`src/rtl/uart_pkg.sv`:
```
// uart_pkg: shared definitions for the UART transmitter and receiver.
//   - uart_tx_state_t: transmitter state encoding (IDLE, START, DATA, PARITY, STOP)
//   - UART_DATA_BITS / UART_FRAME_BITS: frame geometry (1 start, 8 data, 1 parity, 1 stop)
//   - baud_clocks(): system clocks per bit period, integer-truncated
package uart_pkg;

    localparam int unsigned UART_DATA_BITS  = 8;
    localparam int unsigned UART_FRAME_BITS = 11;

    // Plain constants rather than an enum so older tools and rx can share the encoding.
    typedef logic [2:0] uart_tx_state_t;
    localparam uart_tx_state_t IDLE   = 3'd0;
    localparam uart_tx_state_t START  = 3'd1;
    localparam uart_tx_state_t DATA   = 3'd2;
    localparam uart_tx_state_t PARITY = 3'd3;
    localparam uart_tx_state_t STOP   = 3'd4;

    function automatic int unsigned baud_clocks(input int unsigned clk_hz,
                                                input int unsigned baud);
        return clk_hz / baud;
    endfunction

endpackage

```
`src/rtl/uart_baud_gen.sv`:
```
// uart_baud_gen: bit-period counter shared by the UART transmitter and receiver.
// Counts 0..BAUD_CLOCKS-1 and wraps; tick is high for the single cycle at the last count.
// Ports:
//   clk   - system clock
//   rst   - asynchronous active-low reset
//   clear - synchronous clear, holds the count at 0 while asserted
//   tick  - bit-end strobe (count == BAUD_CLOCKS-1)
module uart_baud_gen #(
    parameter int unsigned BAUD_CLOCKS = 5208
) (
    input  logic clk,
    input  logic rst,
    input  logic clear,
    output logic tick
);

    localparam int unsigned CW = $clog2(BAUD_CLOCKS);

    if (BAUD_CLOCKS < 2) begin : g_bad_baud
        $error("uart_baud_gen: BAUD_CLOCKS must be at least 2");
    end

    localparam logic [CW-1:0] LAST = CW'(BAUD_CLOCKS - 1);

    logic [CW-1:0] count_q;

    always_ff @(posedge clk or negedge rst) begin
        if (!rst) begin
            count_q <= '0;
        end else if (clear || (count_q == LAST)) begin
            count_q <= '0;
        end else begin
            count_q <= count_q + CW'(1);
        end
    end

    assign tick = (count_q == LAST);

endmodule

```
`src/rtl/uart_tx.sv`:
```
// uart_tx: UART transmitter, one byte per request.
// Frame: start (0), 8 data bits LSB first, parity, stop (1); each bit BAUD_CLOCKS cycles.
// Optional build macro UART_TX_TWO_STOP_EN: stop bit lasts two bit periods (12-bit frame).
// Ports:
//   clk    - system clock, rising edge
//   rst    - asynchronous active-low reset
//   din    - byte to send, sampled only on the accept cycle
//   send   - level-sensitive transmit request, accepted only in IDLE
//   tx_out - registered serial line, idle high
//   busy   - registered, high from the accept edge to the end of the stop bit
module uart_tx
    import uart_pkg::*;
#(
    parameter int unsigned CLK_FREQUENCY = 100000000,
    parameter int unsigned BAUD_RATE     = 19200,
    parameter bit          PARITY_ODD    = 1'b1
) (
    input  logic       clk,
    input  logic       rst,
    input  logic [7:0] din,
    input  logic       send,
    output logic       tx_out,
    output logic       busy
);

    localparam int unsigned BAUD_CLOCKS = baud_clocks(CLK_FREQUENCY, BAUD_RATE);

    uart_tx_state_t state_q, state_d;
    logic [7:0]     shift_q, shift_d;
    logic [2:0]     idx_q, idx_d;
    logic           parity_q, parity_d;
    logic           tx_q, tx_d;
    logic           busy_q, busy_d;
    logic           tick;
`ifdef UART_TX_TWO_STOP_EN
    logic           stop2_q, stop2_d;
`endif

    // The counter idles at 0 so the start bit gets a full period from the accept edge.
    uart_baud_gen #(
        .BAUD_CLOCKS(BAUD_CLOCKS)
    ) u_baud_gen (
        .clk  (clk),
        .rst  (rst),
        .clear(state_q == IDLE),
        .tick (tick)
    );

    // Outputs are registered, so each branch sets tx_d to the level of the bit being entered.
    always_comb begin
        state_d  = state_q;
        shift_d  = shift_q;
        idx_d    = idx_q;
        parity_d = parity_q;
        tx_d     = tx_q;
        busy_d   = busy_q;
`ifdef UART_TX_TWO_STOP_EN
        stop2_d  = stop2_q;
`endif
        case (state_q)
            IDLE: begin
                tx_d   = 1'b1;
                busy_d = 1'b0;
                if (send) begin
                    state_d  = START;
                    shift_d  = din;
                    parity_d = PARITY_ODD ? ~^din : ^din;
                    tx_d     = 1'b0;
                    busy_d   = 1'b1;
                end
            end
            START: begin
                if (tick) begin
                    state_d = DATA;
                    idx_d   = '0;
                    tx_d    = shift_q[0];
                end
            end
            DATA: begin
                if (tick) begin
                    shift_d = {1'b0, shift_q[7:1]};
                    if (idx_q == 3'(UART_DATA_BITS - 1)) begin
                        state_d = PARITY;
                        tx_d    = parity_q;
                    end else begin
                        idx_d = idx_q + 3'd1;
                        tx_d  = shift_q[1];
                    end
                end
            end
            PARITY: begin
                if (tick) begin
                    state_d = STOP;
                    tx_d    = 1'b1;
                end
            end
            STOP: begin
                if (tick) begin
`ifdef UART_TX_TWO_STOP_EN
                    if (!stop2_q) begin
                        stop2_d = 1'b1;
                    end else begin
                        stop2_d = 1'b0;
                        state_d = IDLE;
                        busy_d  = 1'b0;
                    end
`else
                    state_d = IDLE;
                    busy_d  = 1'b0;
`endif
                end
            end
            default: begin
                state_d = IDLE;
                tx_d    = 1'b1;
                busy_d  = 1'b0;
            end
        endcase
    end

    always_ff @(posedge clk or negedge rst) begin
        if (!rst) begin
            state_q  <= IDLE;
            shift_q  <= '0;
            idx_q    <= '0;
            parity_q <= 1'b0;
            tx_q     <= 1'b1;
            busy_q   <= 1'b0;
`ifdef UART_TX_TWO_STOP_EN
            stop2_q  <= 1'b0;
`endif
        end else begin
            state_q  <= state_d;
            shift_q  <= shift_d;
            idx_q    <= idx_d;
            parity_q <= parity_d;
            tx_q     <= tx_d;
            busy_q   <= busy_d;
`ifdef UART_TX_TWO_STOP_EN
            stop2_q  <= stop2_d;
`endif
        end
    end

    assign tx_out = tx_q;
    assign busy   = busy_q;

endmodule

```
`config.mk`:
```
export PLATFORM = asap7
export DESIGN_NAME = uart_tx
export DESIGN_NICKNAME = d
export VERILOG_FILES = /design/src/rtl/uart_pkg.sv /design/src/rtl/uart_baud_gen.sv /design/src/rtl/uart_tx.sv
export SDC_FILE = /design/constraint.sdc
export NUM_CORES = 1
export LEC_CHECK = 0
export BUFFER_PORTS_ARGS = -buffer_cell BUFx2_ASAP7_75t_R
export CAP_MARGIN = 20
export CORE_MARGIN = 1.2
export CORE_UTILIZATION = 40
export CORNER = BC
export CTS_BUF_LIST = BUFx2_ASAP7_75t_R
export DETAILED_ROUTE_END_ITERATION = 8
export PLACE_DENSITY = 0.67
export SYNTH_ARGS = -nofsm -noshare
export SYNTH_HDL_FRONTEND = slang
export SYNTH_SLANG_ARGS = --single-unit
```
`constraint.sdc`:
```
# times in ps, capacitances in fF
create_clock -name clk -period 285 [get_ports clk]
set_clock_uncertainty 20 [all_clocks]
set_input_delay 28.5 -clock clk [delete_from_list [all_inputs] [get_ports clk]]
set_output_delay 28.5 -clock clk [all_outputs]
set_load 0.5 [all_outputs]
```
==> results of run 1 <==
[layout make-up]
| class | count | area, um2 | share of cell area, % |
|---|---|---|---|
| tie | 30 | 1.312 | 4.251 |
| timing repair buffer | 22 | 1.633 | 5.290 |
| clock inverter | 2 | 0.1166 | 0.3779 |
| tap | 58 | 1.691 | 5.479 |
| multi-input combinational | 129 | 13.60 | 44.07 |
| inverter | 16 | 0.6998 | 2.267 |
| sequential | 30 | 11.37 | 36.84 |
| clock buffer | 6 | 0.4374 | 1.417 |
[how the worst max path moves through the flow]
stage	startpoint	end	slack, ps	cells past startpoint
detailed placement	u_baud_gen.count_q[0]	u_baud_gen.count_q[9]	55	5
CTS	u_baud_gen.count_q[0]	u_baud_gen.count_q[9]	52	5
floorplan	u_baud_gen.count_q[1]	u_baud_gen.count_q[12]	66	5
global placement	u_baud_gen.count_q[0]	u_baud_gen.count_q[3]	57	5
finish	u_baud_gen.count_q[0]	u_baud_gen.count_q[9]	51	5
global route	u_baud_gen.count_q[0]	u_baud_gen.count_q[11]	43	5
[metal layers]
metal  GRT usage [%]  vias to the layer above
M1                 -                      704
M7                 0                        -
M5             1.667                        0
M2             12.68                     1009
M6                 0                        0
M4             2.083                       13
M3             9.653                       86
[worst max-delay path: stages, from the launching register on]
cell         delay, ps
DFFASRHQNx1         60
NOR3x1              19
AND5x1              31
NAND2x1             35
AND2x2              32
AND3x1              22
[cell families after synthesis]
group / after synthesis / share of synthesized area (%)
compound gates: 35 / 14.57
xor+xnor: 12 / 7.368
buf+inv: 23 / 4.931
flops: 30 / 43.21
other cells: 1 / 0.1662
simple gates: 82 / 29.75
[flip-flops by register name, summed over array words and instances, names as in the netlist]
register	cells
shift_q	8
idx_q	3
state_q	3
parity_q	1
busy	1
u_baud_gen.count_q	13
tx_out	1
[synth_stat cells, types with 2 or more instances]
master and count:
XOR2x2 3, AND2x2 9, XNOR2x2 8, AO22x1 2, OR3x1 8, AND5x1 3
OR3x4 2, INVx1 16, OR4x1 2, AO21x1 13, AOI21x1 6, AO221x1 2
BUFx2 5, NOR2x1 6, OR2x2 2, NAND2x1 16, AO32x1 2, DFFASRHQNx1 30
OR4x2 2, OAI21x1 4, AND4x1 6, AND3x1 20, OA21x2 4
[per-stage QoR]
stage	hold slack (ps)	total power, mW	instance area (um2)	setup slack [ps]
final	3.198	0.3877	30.87	51.06
after floorplan	-17.29	0.2866	27.59	65.53
after global routing	2.260	0.4029	30.87	42.65
after detailed placement	19.69	0.3044	29.73	54.76
after global placement	18.76	0.3034	29.73	56.88
after CTS	1.846	0.3897	30.87	52.41
[where the power goes]
part / total [mW] / switching [mW] / internal (mW)
combinational: 0.104 / 0.0386 / 0.0650
clock: 0.0853 / 0.0550 / 0.0303
sequential: 0.199 / 0.0357 / 0.163
==> flow_summary.yaml, run 1 <==
run_status:
  status: "completed"
sta:
  fin_tns_setup_ps: 0
  setup_viol: 0
  rsz0062_at_grt: "false"
  hold_violations: 0
  fmax_mhz: 4275
  fin_crit_sh_pct: 82.08
  tightest_slew_ps: 86.55
  fin_crit_ps: 233.9
  slew_headroom_pct: 72.95
  maxSlewViolCount: 0
route:
  topRoutingLayerUsed: "M5"
  drt_pass1_iterations: 3
  via_per_inst: 6.184
  drt_iter0_drc: 61
  dr_wl_m3_um: 213
  drt-m2-wl_um: 188
  wirelength_um: 450
  detail-route-antenna-nets: 0
  wl_per_cell_um: 1.536
  num_vias: 1812
  drc: 0
  dr_wl_m4_um: 37
die:
  core_um2: 63.00
  die_w_um: 10.51
  start_util_pct: 41.77
  pin_count: 13
  rows: 29
  dieArea_um2: 110.5
  die_y_um: 10.51
yosys:
  synth-seq-cells: 30
  synth.avg_cell_area_um2: 0.1438
  synth_area_um2: 26.32
  syn_inst: 183
  synthArstFlopShare_pct: 100.0
  synth_top_area_cell: "DFFASRHQNx1"
  synthTopCellsByArea: "DFFASRHQNx1 (43%), AND3x1 (6.6%), NAND2x1 (5.3%)"
  yosys_warnings: 1
  ys_seq_area_share_pct: 43.21
  ys.flop_type: "DFFASRHQNx1"
  yosysTopAreaCellShare_pct: 43.21
  synth.distinct_cells: 35
finish:
  final_cells: 293
  finish.utilization_pct: 48.99
  nNetsFinal: 245
  drive_above_1_share_pct: 28.09
  final_cell_mix: "DFFASRHQNx1 (30), TIEHIx1 (30), BUFx2 (26), AND3x1 (20)"
  areaGrowthSynthToFinish_pct: 17.29
  fill_cells: 347
  n_antenna_cell: 0
place:
  io_buffers: 12
  dp.final_hpwl_um: 322.4
  place_congestion: 0.5395
  place_inst: 277
worst_setup_path:
  path_max_fanout: 11
  cp-end-kind: "flop"
  rr_startpoint: "u_baud_gen.count_q[0]"
  start_kind: "flop"
  crit_arrival_ps: 239
  rr_endpoint: "u_baud_gen.count_q[9]"
  crit_type: "flop to flop"
  r2r_slack_ps: 51
  crit_required_ps: 290
  ff2ff_path_depth: 5
power:
  leakage_nw: 15.82
  vdd_drop_max_mv: 3.459
  power_density_mw_per_mm2: 12560
global_route:
  grt_max_degree: 28
  overflow: 0
  grt.total_usage_pct: 5.315
  grt_pass1_vias: 1691
  grt_pass1_wl_um: 761
clock_network:
  clock_path_buffers: 2
  cts_setup_buffers: 0
  clock_sinks: 30
  cts_tree: "built"
  holdBufCountCts: 8
  cts_root_buffer: "BUFx2"
  cts_buffers: 5
  clk_transition_reported_paths_ps: 21
  cts_resized: 0
  h-tree-depth: 2
  clock_latency_ps: 38
worst_hold_path:
  min_path_type: "primary input to flop"
  whs_path_depth: 3
  min_from: "send"
  min_to: "busy"
run:
  drv_cap: 0
Power figures use the tool's default switching activity.
==> run 2: changes to the inputs <==
==> constraint.sdc (replaced) <==
# times in ps, capacitances in fF
create_clock -name clk -period 231 [get_ports clk]
set_clock_uncertainty 20 [all_clocks]
set_input_delay 23.1 -clock clk [delete_from_list [all_inputs] [get_ports clk]]
set_output_delay 23.1 -clock clk [all_outputs]
set_load 0.5 [all_outputs]
==> run 2 against run 1 <==
Effect of this change:
- non-clock buffer count rose by 11
- critical endpoint is now u_baud_gen.count_q[12]
- clock power up 21%
- register-to-register slack worse by 48 ps
- final cell count increased by 3.4%
- combinational power increased by 45%
- hold slack worse by 0.22 ps
- global-route usage up 0.18 points
==> flow_summary.yaml, run 2 (same netlist as run 1, synthesis figures left out) <==
run_status:
  status: "completed"
worst_setup_path:
  cp-end-kind: "flop"
  crit_required_ps: 234
  rr_endpoint: "u_baud_gen.count_q[12]"
  rr_startpoint: "u_baud_gen.count_q[0]"
  ff2ff_path_depth: 5
  crit_arrival_ps: 231
  worstSetupStartpoint: "u_baud_gen.count_q[0]"
  path_max_fanout: 6
  r2r_slack_ps: 3
  start_kind: "flop"
  crit_type: "flop to flop"
finish:
  final_cell_mix: "DFFASRHQNx1 (30), TIEHIx1 (30), BUFx2 (30), AND3x1 (20)"
  top_regs: "u_baud_gen.count_q (13), shift_q (8)"
  areaGrowthSynthToFinish_pct: 20.66
  regMostFlops: "u_baud_gen.count_q"
  largest_reg_flops: 13
  n_antenna_cell: 0
  nNetsFinal: 256
  drive_above_1_share_pct: 31.43
route:
  wirelength_um: 463
  dr_wl_m3_um: 223
  drt_pass1_iterations: 3
  topRoutingLayerUsed: "M5"
  drt-m2-wl_um: 193
  via_per_inst: 6.277
  drc: 0
  num_vias: 1902
  dr_wl_m4_um: 37
  wl_per_cell_um: 1.528
  drt_iter0_drc: 57
  detail-route-antenna-nets: 0
sta:
  fmax_mhz: 4391
  worst_slack_ps: 3.251
  maxSlewViolCount: 0
  holdWs_ps: 2.982
  tightest_slew_ps: 95.91
  rsz0062_at_grt: "false"
  fin_crit_ps: 227.7
  fin_crit_sh_pct: 98.59
  setup_viol: 0
  hold_violations: 0
  slew_headroom_pct: 70.03
  fin_tns_setup_ps: 0
global_route:
  overflow: 0
  grt_max_degree: 30
  grt_pass1_wl_um: 792
  grt.total_usage_pct: 5.494
  grt_pass1_vias: 1762
clock_network:
  clock_latency_ps: 37
  cts_root_buffer: "BUFx2"
  clock_path_buffers: 2
  cts_buffers: 5
  clock_sinks: 30
  cts_tree: "built"
  clk_transition_reported_paths_ps: 21
  h-tree-depth: 2
die:
  core_um2: 63.00
  rows: 29
  pin_count: 13
  start_util_pct: 41.77
  die_y_um: 10.51
  dieArea_um2: 110.5
  die_w_um: 10.51
worst_hold_path:
  min_to: "shift_q[0]"
  min_path_type: "primary input to flop"
  whs_path_depth: 4
  min_from: "din[0]"
place:
  place_congestion: 0.5352
  dp_slack_ps: 8.423
  io_buffers: 12
  dp.final_hpwl_um: 330.7
power:
  leakage_nw: 16.76
  power_density_mw_per_mm2: 15560
  vdd_drop_max_mv: 2.947
run:
  drv_cap: 0
## run 2: cell count changes in the layout (fill, tap and decap cells not counted), sizes merged
cell,delta
BUF,+12
INV,-2
## run 2: timing repair
action / CTS / global route
resized for setup: 0 / 1
hold buffers: 11 / 0
hold endpoints to repair: 36 / 0
endpoints found under the setup margin: 0 / 3
setup buffers: 0 / 1
## run 2: worst max-delay path by stage
stage / end / slack [ps]
2_1_floorplan: u_baud_gen.count_q[12] / 12
3_5_place_dp: u_baud_gen.count_q[12] / 8
6_report: u_baud_gen.count_q[12] / 3
3_3_place_gp: u_baud_gen.count_q[12] / 10
5_1_grt: u_baud_gen.count_q[12] / 0.09
4_1_cts: u_baud_gen.count_q[12] / 5
## run 2: critical path: stages, from the launching register on
cell and delay (ps):
DFFASRHQNx1 57, OR4x2 44, OR4x2 38, OR3x2 29, XNOR2x1 10, AND2x4 15
## run 2: per-stage QoR
step | instances | power (mW) | utilization, % | area, um2
after floorplan | 212 | 0.3536 | - | 27.59
after global placement | 284 | 0.3857 | 48.16 | 30.34
after detailed placement | 284 | 0.3865 | 48.16 | 30.34
after CTS | 302 | 0.4919 | 50.24 | 31.65
after global routing | 303 | 0.5111 | 50.41 | 31.76
final | 303 | 0.4941 | 50.41 | 31.76
## run 2: metal layers
| layer | up-vias | GRT usage (%) |
|---|---|---|
| M1 | 725 | - |
| M2 | 1057 | 12.87 |
| M3 | 111 | 10.46 |
| M4 | 9 | 2.009 |
| M5 | 0 | 1.478 |
| M6 | 0 | 0 |
| M7 | - | 0 |
## run 2: layout make-up
cell class	instances	area (um2)
fill	343	31.24
multi-input combinational	129	13.62
sequential	30	11.37
timing repair buffer	33	2.552
tap	58	1.691
tie	30	1.312
inverter	16	0.6998
clock buffer	7	0.5103
## run 2: power breakdown
group / switching (mW) / internal, mW
clock network: 0.0631 / 0.0401
logic: 0.0564 / 0.0945
registers: 0.0385 / 0.201
total: 0.158 / 0.336
==> run 3: changes to the inputs <==
--- a/config.mk
+++ b/config.mk
@@ -11,6 +11,7 @@
 export CORE_UTILIZATION = 40
 export CORNER = BC
 export CTS_BUF_LIST = BUFx2_ASAP7_75t_R
+export CTS_CLUSTER_SIZE = 16
 export DETAILED_ROUTE_END_ITERATION = 8
 export PLACE_DENSITY = 0.67
 export SYNTH_ARGS = -nofsm -noshare
==> constraint.sdc (replaced) <==
# times in ps, capacitances in fF
create_clock -name clk -period 230 [get_ports clk]
set_clock_uncertainty 20 [all_clocks]
set_input_delay 23 -clock clk [delete_from_list [all_inputs] [get_ports clk]]
set_output_delay 23 -clock clk [all_outputs]
set_load 0.5 [all_outputs]
==> run 3 against run 2 <==
Effect of this change:
- utilization shrank 0.14 points
- sequential power is essentially flat
- clock power about the same
- count of clock-buffer cells in the layout decreased by 2
- largest power group unchanged
- hold slack worse by 0.61 ps
- via count down 2.0%
- maximum frequency grew 1.3%
- final cell count did not move
- die area did not move
==> flow_summary.yaml, run 3 (same netlist as run 1, synthesis figures left out) <==
run_status:
  status: "completed"
die:
  rows: 29
  die_w_um: 10.51
  pin_count: 13
  core_um2: 63.00
  start_util_pct: 41.77
  dieArea_um2: 110.5
  die_y_um: 10.51
clock_network:
  clk_transition_reported_paths_ps: 22
  cts_buffers: 5
  cts_tree: "built"
  cts_root_buffer: "BUFx2"
  clock_latency_ps: 37
  clock_path_buffers: 2
  clock_sinks: 30
  h-tree-depth: 2
  cts_setup_buffers: 0
worst_setup_path:
  cp_common_cell: "OR4x2"
  cpPeakStageDelay_ps: 56
  crit_slowest_cell: "DFFASRHQNx1"
  cp.buffers_inverters: 0
  path_max_fanout: 6
  crit_required_ps: 234
  crit_arrival_ps: 229
  path_cells: "OR4x2 > OR4x2 > OR3x2 > XNOR2x1 > AND2x4"
  start_kind: "flop"
  cp-end-kind: "flop"
  crit_type: "flop to flop"
  cpLargestDelayFamily: "simple AND/OR/NAND/NOR gates"
sta:
  slew_headroom_pct: 66.08
  fin_tns_setup_ps: 0
  rsz0062_at_grt: "false"
  fmax_mhz: 4447
  fin_crit_sh_pct: 97.78
  fin_crit_ps: 224.9
  hold_violations: 0
  setup_viol: 0
  tightest_slew_ps: 108.5
  maxSlewViolCount: 0
finish:
  top_regs: "u_baud_gen.count_q (13), shift_q (8)"
  drive_above_1_share_pct: 31.02
  n_antenna_cell: 0
  regMostFlops: "u_baud_gen.count_q"
  final_cell_mix: "DFFASRHQNx1 (30), TIEHIx1 (30), BUFx2 (29), AND3x1 (20)"
  areaGrowthSynthToFinish_pct: 20.33
  nNetsFinal: 255
  largest_reg_flops: 13
worst_hold_path:
  min_path_type: "primary input to flop"
power:
  vdd_drop_max_mv: 2.882
  internal_power_uw: 326.3
  power.switching_uw: 165.1
  p_seq_share_pct: 49.2
  power_density_mw_per_mm2: 15520
  comb_power_share_pct: 29.6
  pwr-share-clk_pct: 21.2
  sw_frac_of_total_pct: 33.60
  leakage_nw: 16.55
  finalPower_uw: 491.5
place:
  io_buffers: 12
  place_congestion: 0.5419
  dp.final_hpwl_um: 327.4
global_route:
  grt_pass1_vias: 1734
  grt.total_usage_pct: 5.355
  grt_pass1_wl_um: 775
  grt_max_degree: 30
  overflow: 0
route:
  drt_pass1_iterations: 4
  wirelength_um: 452
  drc: 0
  wl_per_cell_um: 1.492
  via_per_inst: 6.152
  detail-route-antenna-nets: 0
  num_vias: 1864
  drt_iter0_drc: 43
run:
  drv_cap: 0
run 3: layout make-up:
class | count | area (um2)
clock buffer | 5 | 0.3645
clock inverter | 3 | 0.1750
fill | 355 | 31.33
inverter | 16 | 0.6998
multi-input combinational | 129 | 13.60
sequential | 30 | 11.37
tap | 58 | 1.691
tie | 30 | 1.312
timing repair buffer | 32 | 2.449
run 3: what timing repair did:
action	in CTS	in global routing
hold buffers	11	1
resized for setup	0	0
hold endpoints to repair	36	1
run 3: metal layers:
metal	global-route usage [%]	up-vias	wire length, um
M2	12.57	1023	183
M3	9.905	108	213
M1	-	723	-
M5	1.516	0	11
M7	0	-	0
M6	0	0	0
M4	2.265	10	43
run 3: final timing paths:
path	from	endpoint	slack, ps	cells after the start
min	din[3]	shift_q[3]	2	4
min in group asynchronous	rst	tx_out	12	6
max reg2reg	u_baud_gen.count_q[2]	u_baud_gen.count_q[12]	5	5
max	u_baud_gen.count_q[2]	u_baud_gen.count_q[12]	5	5
min reg2reg	shift_q[4]	shift_q[4]	19	1
max in group asynchronous	rst	u_baud_gen.count_q[12]	126	6
run 3: stage by stage:
| stage | util (%) | cell area [um2] | setup slack (ps) | hold WS (ps) | instances |
|---|---|---|---|---|---|
| 2_1_floorplan | - | 27.59 | 10.53 | -22.79 | 212 |
| 3_3_place_gp | 48.02 | 30.25 | 10.79 | 18.60 | 283 |
| 3_5_place_dp | 48.02 | 30.25 | 9.300 | 19.07 | 283 |
| 4_1_cts | 50.15 | 31.59 | 6.046 | 0.1166 | 302 |
| 5_1_grt | 50.27 | 31.67 | 1.324 | 0.1927 | 303 |
| 6_report | 50.27 | 31.67 | 5.107 | 2.375 | 303 |
run 3: power by group through the flow:
stage / Clock (mW) / Combinational, mW / Sequential, mW
after floorplan: 0 / 0.110 / 0.245
after global placement: 0 / 0.140 / 0.247
after detailed placement: 0 / 0.141 / 0.246
after CTS: 0.107 / 0.145 / 0.242
after global routing: 0.114 / 0.154 / 0.245
final: 0.104 / 0.145 / 0.242
run 3: tightest hold or removal path: stages:
cell and delay (ps):
BUFx2 12, NAND2x1 9, AND4x1 23, AOI21x1 6
